===== src/rtl/pc_gen.sv =====
// pc_gen: prefetch-stage next-PC generator.
// Owns the fetch PC, issues icache requests and feeds the fetch PC to the BPU.
// The delay slot of a predicted-taken branch is always fetched before the
// redirect to the predicted target. If that delay-slot fetch is stalled, the
// target is parked in held_target and the FSM waits in DS.
// Optional feature macro: PCGEN_ADEL_CHECK_EN.
//   Defined   : fetch_adel / fetch_badvaddr ports exist. A misaligned PC blocks
//               requests until the next pipeline flush.
//   Undefined : neither port exists, and inst_addr[1:0] is forced to 2'b00.
module pc_gen #(
  parameter int                 ADDR_W   = 32,
  parameter logic [ADDR_W-1:0]  RESET_PC = 32'hBFC0_0000
) (
  input  logic              clk,
  input  logic              reset,
  input  logic              pipeline_flush,
  input  logic [ADDR_W-1:0] flush_target,
  input  logic              bpu_idle,
  input  logic [ADDR_W-1:0] correction_target,
  input  logic              pred_valid,
  input  logic              pred_br_op,
  input  logic              pred_br_taken,
  input  logic [ADDR_W-1:0] pred_target,
  input  logic              fifo_full,
  output logic              inst_req,
  output logic [ADDR_W-1:0] inst_addr,
  input  logic              inst_addr_ok,
  output logic              inst_is_ds,
  output logic              fetch_to_bpu_valid,
`ifdef PCGEN_ADEL_CHECK_EN
  output logic              fetch_adel,
  output logic [ADDR_W-1:0] fetch_badvaddr,
`endif
  output logic [ADDR_W-1:0] fetch_to_bpu_pc
);

  typedef enum logic {
    SEQ = 1'b0,
    DS  = 1'b1
  } state_t;

  state_t            state;
  state_t            state_next;
  logic [ADDR_W-1:0] pc;
  logic [ADDR_W-1:0] pc_next;
  logic [ADDR_W-1:0] held_target;
  logic [ADDR_W-1:0] held_next;
  logic              last_acc;
  logic              last_acc_next;
  logic              last_ds;
  logic              last_ds_next;
  logic              accept;
  logic              usable;
  logic              req_block;

`ifdef PCGEN_ADEL_CHECK_EN
  logic              adel;
  logic [ADDR_W-1:0] bad_addr;
  logic              misaligned;

  // Misalignment is flagged as soon as the PC goes bad, then latched until a flush
  always_comb begin
    misaligned     = (pc[1:0] != 2'b00);
    fetch_adel     = adel || misaligned;
    fetch_badvaddr = adel ? bad_addr : pc;
    req_block      = fetch_adel;
  end

  // Sticky address-error record, cleared only by a pipeline flush
  always_ff @(posedge clk) begin
    if (reset) begin
      adel     <= 1'b0;
      bad_addr <= {ADDR_W{1'b0}};
    end else if (pipeline_flush) begin
      adel     <= 1'b0;
      bad_addr <= {ADDR_W{1'b0}};
    end else if (misaligned && !adel) begin
      adel     <= 1'b1;
      bad_addr <= pc;
    end else begin
      adel     <= adel;
      bad_addr <= bad_addr;
    end
  end
`else
  // Without the address-error check, nothing blocks a request
  always_comb begin
    req_block = 1'b0;
  end
`endif

  // Request, handshake and delay-slot qualification
  always_comb begin
    inst_req = !fifo_full && !reset && !req_block;
`ifdef PCGEN_ADEL_CHECK_EN
    inst_addr = pc;
`else
    inst_addr = {pc[ADDR_W-1:2], 2'b00};
`endif
    accept             = inst_req && inst_addr_ok;
    fetch_to_bpu_valid = accept;
    fetch_to_bpu_pc    = inst_addr;
    // A prediction is only trusted for the fetch accepted just before, when
    // that fetch was not itself a delay slot and no target is already pending.
    usable = pred_valid && pred_br_op && pred_br_taken &&
             last_acc && !last_ds && (state == SEQ);
    inst_is_ds = !reset && ((state == DS) || usable);
  end

  // Next-PC selection: flush > correction > usable prediction > pending target > sequential
  always_comb begin
    pc_next       = pc;
    state_next    = state;
    held_next     = held_target;
    last_acc_next = accept;
    last_ds_next  = accept && inst_is_ds;
    if (pipeline_flush) begin
      pc_next       = flush_target;
      state_next    = SEQ;
      last_acc_next = 1'b0;
      last_ds_next  = 1'b0;
    end else if (!bpu_idle) begin
      pc_next       = correction_target;
      state_next    = SEQ;
      last_acc_next = 1'b0;
      last_ds_next  = 1'b0;
    end else if (usable) begin
      if (accept) begin
        pc_next = pred_target;
      end else begin
        held_next  = pred_target;
        state_next = DS;
      end
    end else if ((state == DS) && accept) begin
      pc_next    = held_target;
      state_next = SEQ;
    end else if (accept) begin
      pc_next = pc + ADDR_W'(4);
    end else begin
      pc_next = pc;
    end
  end

  // State, PC and fetch-history registers
  always_ff @(posedge clk) begin
    if (reset) begin
      pc          <= RESET_PC;
      state       <= SEQ;
      held_target <= {ADDR_W{1'b0}};
      last_acc    <= 1'b0;
      last_ds     <= 1'b0;
    end else begin
      pc          <= pc_next;
      state       <= state_next;
      held_target <= held_next;
      last_acc    <= last_acc_next;
      last_ds     <= last_ds_next;
    end
  end

endmodule


===== config.mk =====
export PLATFORM = ihp-sg13g2
export DESIGN_NAME = pc_gen
export DESIGN_NICKNAME = d
export VERILOG_FILES = /design/src/rtl/pc_gen.sv
export SDC_FILE = /design/constraint.sdc
export NUM_CORES = 1
export LEC_CHECK = 0
export BUFFER_PORTS_ARGS = -buffer_cell sg13g2_buf_4
export CAP_MARGIN = 20
export CORE_AREA = 22 22 154 157
export CTS_CLUSTER_DIAMETER = 60
export CTS_CLUSTER_SIZE = 6
export DETAILED_ROUTE_END_ITERATION = 8
export DIE_AREA = 0 0 176 179
export HOLD_SLACK_MARGIN = 0.12
export PLACE_DENSITY = 0.76
export RECOVER_POWER = 50
export SYNTH_ARGS = -nofsm -noshare
export SYNTH_HDL_FRONTEND = slang
export SYNTH_SLANG_ARGS = --single-unit

===== constraint.sdc =====
create_clock -name clk -period 1.6 [get_ports clk]
set_input_delay 0.08 -clock clk [delete_from_list [all_inputs] [get_ports clk]]
set_output_delay 0.08 -clock clk [all_outputs]
set_load 0.1 [all_outputs]

===== ihp-sg13g2_excerpts/config.mk =====
# Excerpt of ihp-sg13g2/config.mk
# A value set with ?= is a default, which the design's own settings replace.
export DONT_USE_CELLS += \
sg13g2_lgcp_1 \
sg13g2_sighold \
sg13g2_slgcp_1 \
sg13g2_dfrbp_2
export MIN_ROUTING_LAYER    ?= Metal2
export MAX_ROUTING_LAYER    ?= Metal5

===== ihp-sg13g2_excerpts/tech.lef =====
# Excerpt of ihp-sg13g2/lef/sg13g2_tech.lef
LAYER Metal1
  TYPE ROUTING ;
  DIRECTION HORIZONTAL ;
  PITCH 0.42 ;
  WIDTH 0.16 ;
END Metal1
LAYER Metal2
  TYPE ROUTING ;
  DIRECTION VERTICAL ;
  PITCH 0.48 ;
  WIDTH 0.20 ;
END Metal2
LAYER Metal3
  TYPE ROUTING ;
  DIRECTION HORIZONTAL ;
  PITCH 0.42 ;
  WIDTH 0.20 ;
END Metal3
LAYER Metal4
  TYPE ROUTING ;
  DIRECTION VERTICAL ;
  PITCH 0.48 ;
  WIDTH 0.20 ;
END Metal4
LAYER Metal5
  TYPE ROUTING ;
  DIRECTION HORIZONTAL ;
  PITCH 0.42 ;
  WIDTH 0.20 ;
END Metal5
# Excerpt of ihp-sg13g2/lef/sg13g2_stdcell.lef
SITE CoreSite
  CLASS CORE ;
  SIZE 0.48 BY 3.78 ;
END CoreSite

===== ihp-sg13g2_excerpts/setRC.tcl =====
# Excerpt of ihp-sg13g2/setRC.tcl
# Resistance in kohm and capacitance in pF, per um of wire. Final timing uses extracted values instead.
set_layer_rc -layer Metal2 -resistance 2.53519E-03 -capacitance 1.69121E-04
set_layer_rc -layer Metal3 -resistance 1.54329E-03 -capacitance 1.82832E-04
set_layer_rc -layer Metal4 -resistance 6.31424E-04 -capacitance 1.66454E-04
set_layer_rc -layer Metal5 -resistance 6.84051E-04 -capacitance 8.57431E-05
set_wire_rc -signal -resistance 2.07259E-03 -capacitance 1.73072E-04
set_wire_rc -clock -resistance 2.48603E-03 -capacitance 1.44812E-04

===== ihp-sg13g2_excerpts/cells.lib =====
/* An excerpt, not the whole library; the values are those that the flow read. It holds, for a
   selection of cell families, the type with the most instances after synthesis. Some cells of the
   worst setup path after synthesis are included. Some of that path's arcs have their delay table,
   in full. Where several tables fit an arc's edges, the slowest sets its delay; tables that set no
   delay on this path are left out. Everything else is left out. */
/* ihp-sg13g2/lib/sg13g2_stdcell_typ_1p20V_25C.lib */
library (sg13g2_stdcell_typ_1p20V_25C) {
  delay_model : table_lookup;
  capacitive_load_unit (1,pf);
  leakage_power_unit : "1pW";
  time_unit : "1ns";
  voltage_unit : "1V";
  nom_temperature : 25;
  nom_voltage : 1.2;
  operating_conditions (sg13g2_stdcell_typ_1p20V_25C) {
    process : 1;
    temperature : 25;
    voltage : 1.2;
  }
  lu_table_template (TIMING_DELAY_7x7ds1) {
    variable_1 : input_net_transition;
    variable_2 : total_output_net_capacitance;
  }
  cell (sg13g2_a21o_1) {
    area : 12.7008;
    pin (X) {
      direction : "output";
      function : "((A1*A2)+B1)";
      timing () {
        related_pin : "A2";
        timing_sense : positive_unate;
        timing_type : combinational;
        when : "!B1";
        cell_fall (TIMING_DELAY_7x7ds1) {
          index_1 ("0.0186, 0.0966, 0.174, 0.3294, 0.6408, 1.263, 2.5074");
          index_2 ("0.001, 0.0234, 0.039, 0.0648, 0.108, 0.18, 0.3");
          values ( \
            "0.100553, 0.165033, 0.201213, 0.259171, 0.355489, 0.515701, 0.782203", \
            "0.131804, 0.196942, 0.23306, 0.291116, 0.387456, 0.548023, 0.814058", \
            "0.153553, 0.220067, 0.256482, 0.31468, 0.411171, 0.57123, 0.837844", \
            "0.18601, 0.25557, 0.292401, 0.350942, 0.447564, 0.607951, 0.87445", \
            "0.229472, 0.306266, 0.343796, 0.40263, 0.499519, 0.660145, 0.926723", \
            "0.282862, 0.371853, 0.412092, 0.472445, 0.56862, 0.728643, 0.996356", \
            "0.351107, 0.459021, 0.503041, 0.567354, 0.664991, 0.826321, 1.09324" \
          );
        }
      }
    }
    pin (A1) {
      direction : "input";
      capacitance : 0.00271758;
    }
    pin (A2) {
      direction : "input";
      capacitance : 0.00280734;
    }
    pin (B1) {
      direction : "input";
      capacitance : 0.00263163;
    }
  }
  cell (sg13g2_a21oi_1) {
    area : 9.072;
    cell_leakage_power : 114.477;
    pin (Y) {
      direction : "output";
      function : "!((A1*A2)+B1)";
    }
    pin (A1) {
      direction : "input";
      capacitance : 0.00301392;
    }
    pin (A2) {
      direction : "input";
      capacitance : 0.00304949;
    }
    pin (B1) {
      direction : "input";
      capacitance : 0.00287829;
    }
  }
  cell (sg13g2_buf_1) {
    area : 7.2576;
    cell_leakage_power : 110.317;
    pin (X) {
      direction : "output";
      function : "A";
    }
    pin (A) {
      direction : "input";
      capacitance : 0.00226339;
    }
  }
  cell (sg13g2_buf_8) {
    area : 23.5872;
    pin (X) {
      direction : "output";
      function : "A";
      timing () {
        related_pin : "A";
        timing_sense : positive_unate;
        timing_type : combinational;
        cell_rise (TIMING_DELAY_7x7ds1) {
          index_1 ("0.0186, 0.0966, 0.174, 0.3294, 0.6408, 1.263, 2.5074");
          index_2 ("0.001, 0.1872, 0.312, 0.5184, 0.864, 1.44, 2.4");
          values ( \
            "0.0558704, 0.128711, 0.172578, 0.244419, 0.365035, 0.565099, 0.898737", \
            "0.0936785, 0.167695, 0.211413, 0.283443, 0.403843, 0.604508, 0.938082", \
            "0.118276, 0.194256, 0.23788, 0.309986, 0.430223, 0.630608, 0.964049", \
            "0.153844, 0.234287, 0.277558, 0.348997, 0.468887, 0.668695, 1.00243", \
            "0.202884, 0.292883, 0.335451, 0.406911, 0.526009, 0.725633, 1.05896", \
            "0.269509, 0.377137, 0.419155, 0.489546, 0.608051, 0.806617, 1.13888", \
            "0.359444, 0.487487, 0.536873, 0.606497, 0.725066, 0.923544, 1.25452" \
          );
        }
      }
    }
    pin (A) {
      direction : "input";
      capacitance : 0.00856578;
    }
  }
  cell (sg13g2_dfrbpq_1) {
    area : 48.9888;
    cell_leakage_power : 510.516;
    pin (Q) {
      direction : "output";
      function : "IQ";
    }
    pin (CLK) {
      direction : "input";
      capacitance : 0.00276968;
    }
    pin (D) {
      direction : "input";
      capacitance : 0.00141962;
    }
    pin (RESET_B) {
      direction : "input";
      capacitance : 0.00508666;
    }
    ff (IQ,IQN) {
      clear : "RESET_B'";
      clocked_on : "CLK";
      next_state : "D";
    }
  }
  cell (sg13g2_nand2_1) {
    area : 7.2576;
    cell_leakage_power : 81.2456;
    pin (Y) {
      direction : "output";
      function : "!(A*B)";
    }
    pin (A) {
      direction : "input";
      capacitance : 0.00288593;
    }
    pin (B) {
      direction : "input";
      capacitance : 0.00297812;
    }
  }
  cell (sg13g2_xnor2_1) {
    area : 14.5152;
    pin (Y) {
      direction : "output";
      function : "!(A^B)";
      timing () {
        related_pin : "B";
        timing_sense : positive_unate;
        timing_type : combinational;
        when : "A";
        cell_fall (TIMING_DELAY_7x7ds1) {
          index_1 ("0.0186, 0.0966, 0.174, 0.3294, 0.6408, 1.263, 2.5074");
          index_2 ("0.001, 0.0234, 0.039, 0.0648, 0.108, 0.18, 0.3");
          values ( \
            "0.0719399, 0.16319, 0.226812, 0.332832, 0.510714, 0.807499, 1.30246", \
            "0.103958, 0.197621, 0.261463, 0.36738, 0.544958, 0.841922, 1.3369", \
            "0.124748, 0.219568, 0.283388, 0.389361, 0.566959, 0.863857, 1.35867", \
            "0.154555, 0.252014, 0.315671, 0.421833, 0.598694, 0.895938, 1.39053", \
            "0.19492, 0.296388, 0.360298, 0.466335, 0.643191, 0.939194, 1.43381", \
            "0.244924, 0.354675, 0.419307, 0.524735, 0.701758, 0.997893, 1.49123", \
            "0.304219, 0.432399, 0.497355, 0.60497, 0.782212, 1.07803, 1.5721" \
          );
        }
      }
    }
    pin (A) {
      direction : "input";
      capacitance : 0.00562179;
    }
    pin (B) {
      direction : "input";
      capacitance : 0.00508831;
    }
  }
}

* Use of the excerpt's cells after synthesis
Instances and area:
- nand2_1 | number 96, total area 696.7 µm²
- a21oi_1 | number 73, total area 662.3 µm²
- buf_1 | number 71, total area 515.3 µm²
- dfrbpq_1 | number 63, total area 3086.3 µm²
- a21o_1 | number 8, total area 101.6 µm²
- xnor2_1 | number 7, total area 101.6 µm²
- buf_8 | number 2, total area 47.2 µm²
- other types (27) | number 290, total area 2821.0 µm²
- all cells | number 610, total area 8031.9 µm²

* Slew, load and delay along the worst setup path after synthesis
No wires, ideal clock.
Start of the path: path kind register -> register, launch clock arrival 0.0000 ns
Arc by arc:
- dfrbpq_1 | arc CLK->Q, edge in and out rise->rise, input slew 0.0000 ns, load 0.1110 pF, cell delay 0.4555 ns
- buf_8 | arc A->X, edge in and out rise->rise, input slew 0.4543 ns, load 0.0205 pF, cell delay 0.1824 ns
- nand4_1 | arc B->Y, edge in and out rise->fall, input slew 0.0430 ns, load 0.0036 pF, cell delay 0.0998 ns
- buf_4 | arc A->X, edge in and out fall->fall, input slew 0.1253 ns, load 0.0205 pF, cell delay 0.1229 ns
- or3_1 | arc A->X, edge in and out fall->fall, input slew 0.0343 ns, load 0.0036 pF, cell delay 0.1469 ns
- buf_4 | arc A->X, edge in and out fall->fall, input slew 0.0383 ns, load 0.0176 pF, cell delay 0.0835 ns
- nor4_2 | arc B->Y, edge in and out fall->rise, input slew 0.0291 ns, load 0.0235 pF, cell delay 0.2450 ns
- nand4_1 | arc D->Y, edge in and out rise->fall, input slew 0.2712 ns, load 0.0051 pF, cell delay 0.1784 ns
- xnor2_1 | arc B->Y, edge in and out fall->fall, input slew 0.1615 ns, load 0.0028 pF, cell delay 0.1288 ns
- a21o_1 | arc A2->X, edge in and out fall->fall, input slew 0.0842 ns, load 0.0014 pF, cell delay 0.1281 ns
End of the path: arrival time 1.7713 ns, data required time 1.4810 ns, setup slack -0.2903 ns

==> results.cfg <==
[status]
status = finished with violations
violations = max-fanout violations

[placed_design]
numPlacedInstances = 822
dp_hpwl_um = 20600
portBuffers = 161
gp_congestion = 0.602
placed_cell_area_mm2 = 0.0107

[yosys]
synth_top_area_frac = 0.384
yosys_warnings = 1
synth_cells = 610
avgSynthCellArea_um2 = 13.2
synthesis.area_mm2 = 0.00803
synthTopCellsByArea = dfrbpq_1 (38%), nand2_1 (8.7%), a21oi_1 (8.2%), o21ai_1 (7.1%), buf_1 (6.4%)
ys_seq_elements = 63
yosysTopAreaCell = dfrbpq_1
ys_types = 34
ys_seq_area_frac = 0.384

[routing]
vias_per_cell = 6.11
ant_nets = 0
drt-total-wl_um = 27900
wire_per_inst_um = 29.1
drc = 0
vias = 5855
firstDrtPassIters = 4
drt_iter0_drc = 439

[critical_path]
worstPathRequired_ps = 1820
worst-setup-path-type = in2reg
critPathMaxFanout = 8
worstPathArrival_ps = 1790
worst_setup_path_start_kind = input port
endpoint_kind = flop

[pwr]
max-vdd-ir-drop_uv = 7660
pwr_density_cell_mw_per_mm2 = 379
p_leak_nw = 406

[clocking]
cts_inserted_buffers = 17
htree_levels = 4
cts_tree = built
clkTransAtPathRegs_ps = 40
cts_max_path_buffers = 2
cts_sinks = 63
root_buffer = buf_4
clkLatencyLatePin_ps = 340

[floorplan]
core_area_mm2 = 0.0174
row_count = 35
die_x_um = 176
tap_cells = 0
dieArea_mm2 = 0.0315
io-pin-count = 172
fp.dieH_um = 179
initial_core_util = 0.462

[layout]
nets = 1052
stdcell_count = 958
fillers = 838
syn2layout_area_growth_pct = 55.1
layout_commonest_cell = buf_1
final_core_util = 0.716
drive_above_1_share = 0.154
final_cell_mix = buf_1 (138), buf_4 (103), dlygate4sd3_1 (99)
num_antenna_cells = 0
stdcell_area_mm2 = 0.0125

[job]
maxCapViolations = 0

[sta]
worstMarginPinSlew_ps = 459
tns_ps = 0
setup_viol = 0
slew_headroom = 0.817
fmax_ghz = 0.638
finalHoldViolCount = 0
drv_slew = 0
fin_crit_sh = 0.979
min_period_ps = 1570
fin_worst_skew_ps = 9.05
drv_fanout = 1

[hold_path]
hp-class = in2reg

[global_route]
grt_max_degree = 17
grt_pass1_vias = 5703
grt_usage = 0.120
grt-ovfl-total = 0
grt_pass1_wl_um = 41400
grt_antenna_before_repair = 0
per-layer routing:
layer,wire (um),up-vias,global-route usage
Metal4,2400,6,0.0136
Metal2,13700,2726,0.311
Metal5,28,-,0
Metal1,-,2760,-
Metal3,11800,363,0.174
synthesized netlist by cell type:
cell       n
nand2_1   96
a21oi_1   73
buf_1     71
dfrbpq_1  63
o21ai_1   63
nor2_1    37
inv_1     27
a221oi_1  24
nand3_1   21
nand2b_1  13
nand4_1   13
nor3_1    13
nor4_1    13
a22oi_1   11
nor2b_1   10
xor2_1    10
a21o_1     8
xnor2_1    7
or2_1      6
and3_1     5
buf_2      5
or3_1      4
and4_1     2
buf_4      2
buf_8      2
mux2_1     2
nand3b_1   2
and2_1     1
nor2_2     1
nor3_2     1
nor4_2     1
or4_1      1
tiehi      1
tielo      1
power by group:
group          internal, W  total (W)  switching (W)
clock             0.000838    0.00133       0.000496
combinational     0.000395    0.00114       0.000740
sequential         0.00219    0.00225      0.0000612
metrics by stage:
step	power [W]	worst slack, ps	hold slack, ps
after CTS	0.00478	33.2	123
after floorplan	0.00294	-89.0	186
after global placement	0.00329	164	257
final	0.00473	33.4	136
after detailed placement	0.00330	132	265
after global routing	0.00486	-5.68	144
registers in the layout, indices dropped and copies added (netlist names):
| signal | count |
|---|---|
| held_target | 30 |
| last_acc | 1 |
| last_ds | 1 |
| pc | 30 |
| state | 1 |
worst max-delay path: stages:
cell	delay (ps)
buf_4	80
or2_1	180
inv_2	70
a21oi_1	100
buf_2	150
a221oi_1	140
dlygate4sd3_1	410
o21ai_1	40
dlygate4sd3_1	410
a21o_1	120
timing repair:
action,in CTS,in global routing
hold buffers,99,0
setup buffers,0,7
gates resized for setup,0,6
endpoints found under the hold margin,61,0
endpoints found under the setup margin,0,11
cell families after synthesis:
logic type	synth area share
compound gates	0.224
xor+xnor	0.0307
buf+inv	0.0976
flops	0.384
mux	0.00452
other cells	0.00181
simple gates	0.257
cell type report:
class	instances	area (um2)	share of cell area
multi-input cells	438	4150	0.333
repair buffers	333	4070	0.326
tie cells	67	486	0.0390
flip-flops and latches	63	3120	0.250
clock inverters	1	5.44	0.000437
clock buffers	29	479	0.0385
inverters	27	149	0.0119
path summary, 6_finish.rpt:
kind              startpoint         endpoint  slack, ps  cells past startpoint
max                    reset           pc[31]         30                     10
min             inst_addr_ok           pc[10]        140                      5
max reg2reg           pc[10]           pc[30]        100                      7
min reg2reg  held_target[26]  held_target[26]        300                      2
No activity file was read; power rests on OpenSTA's default activity.
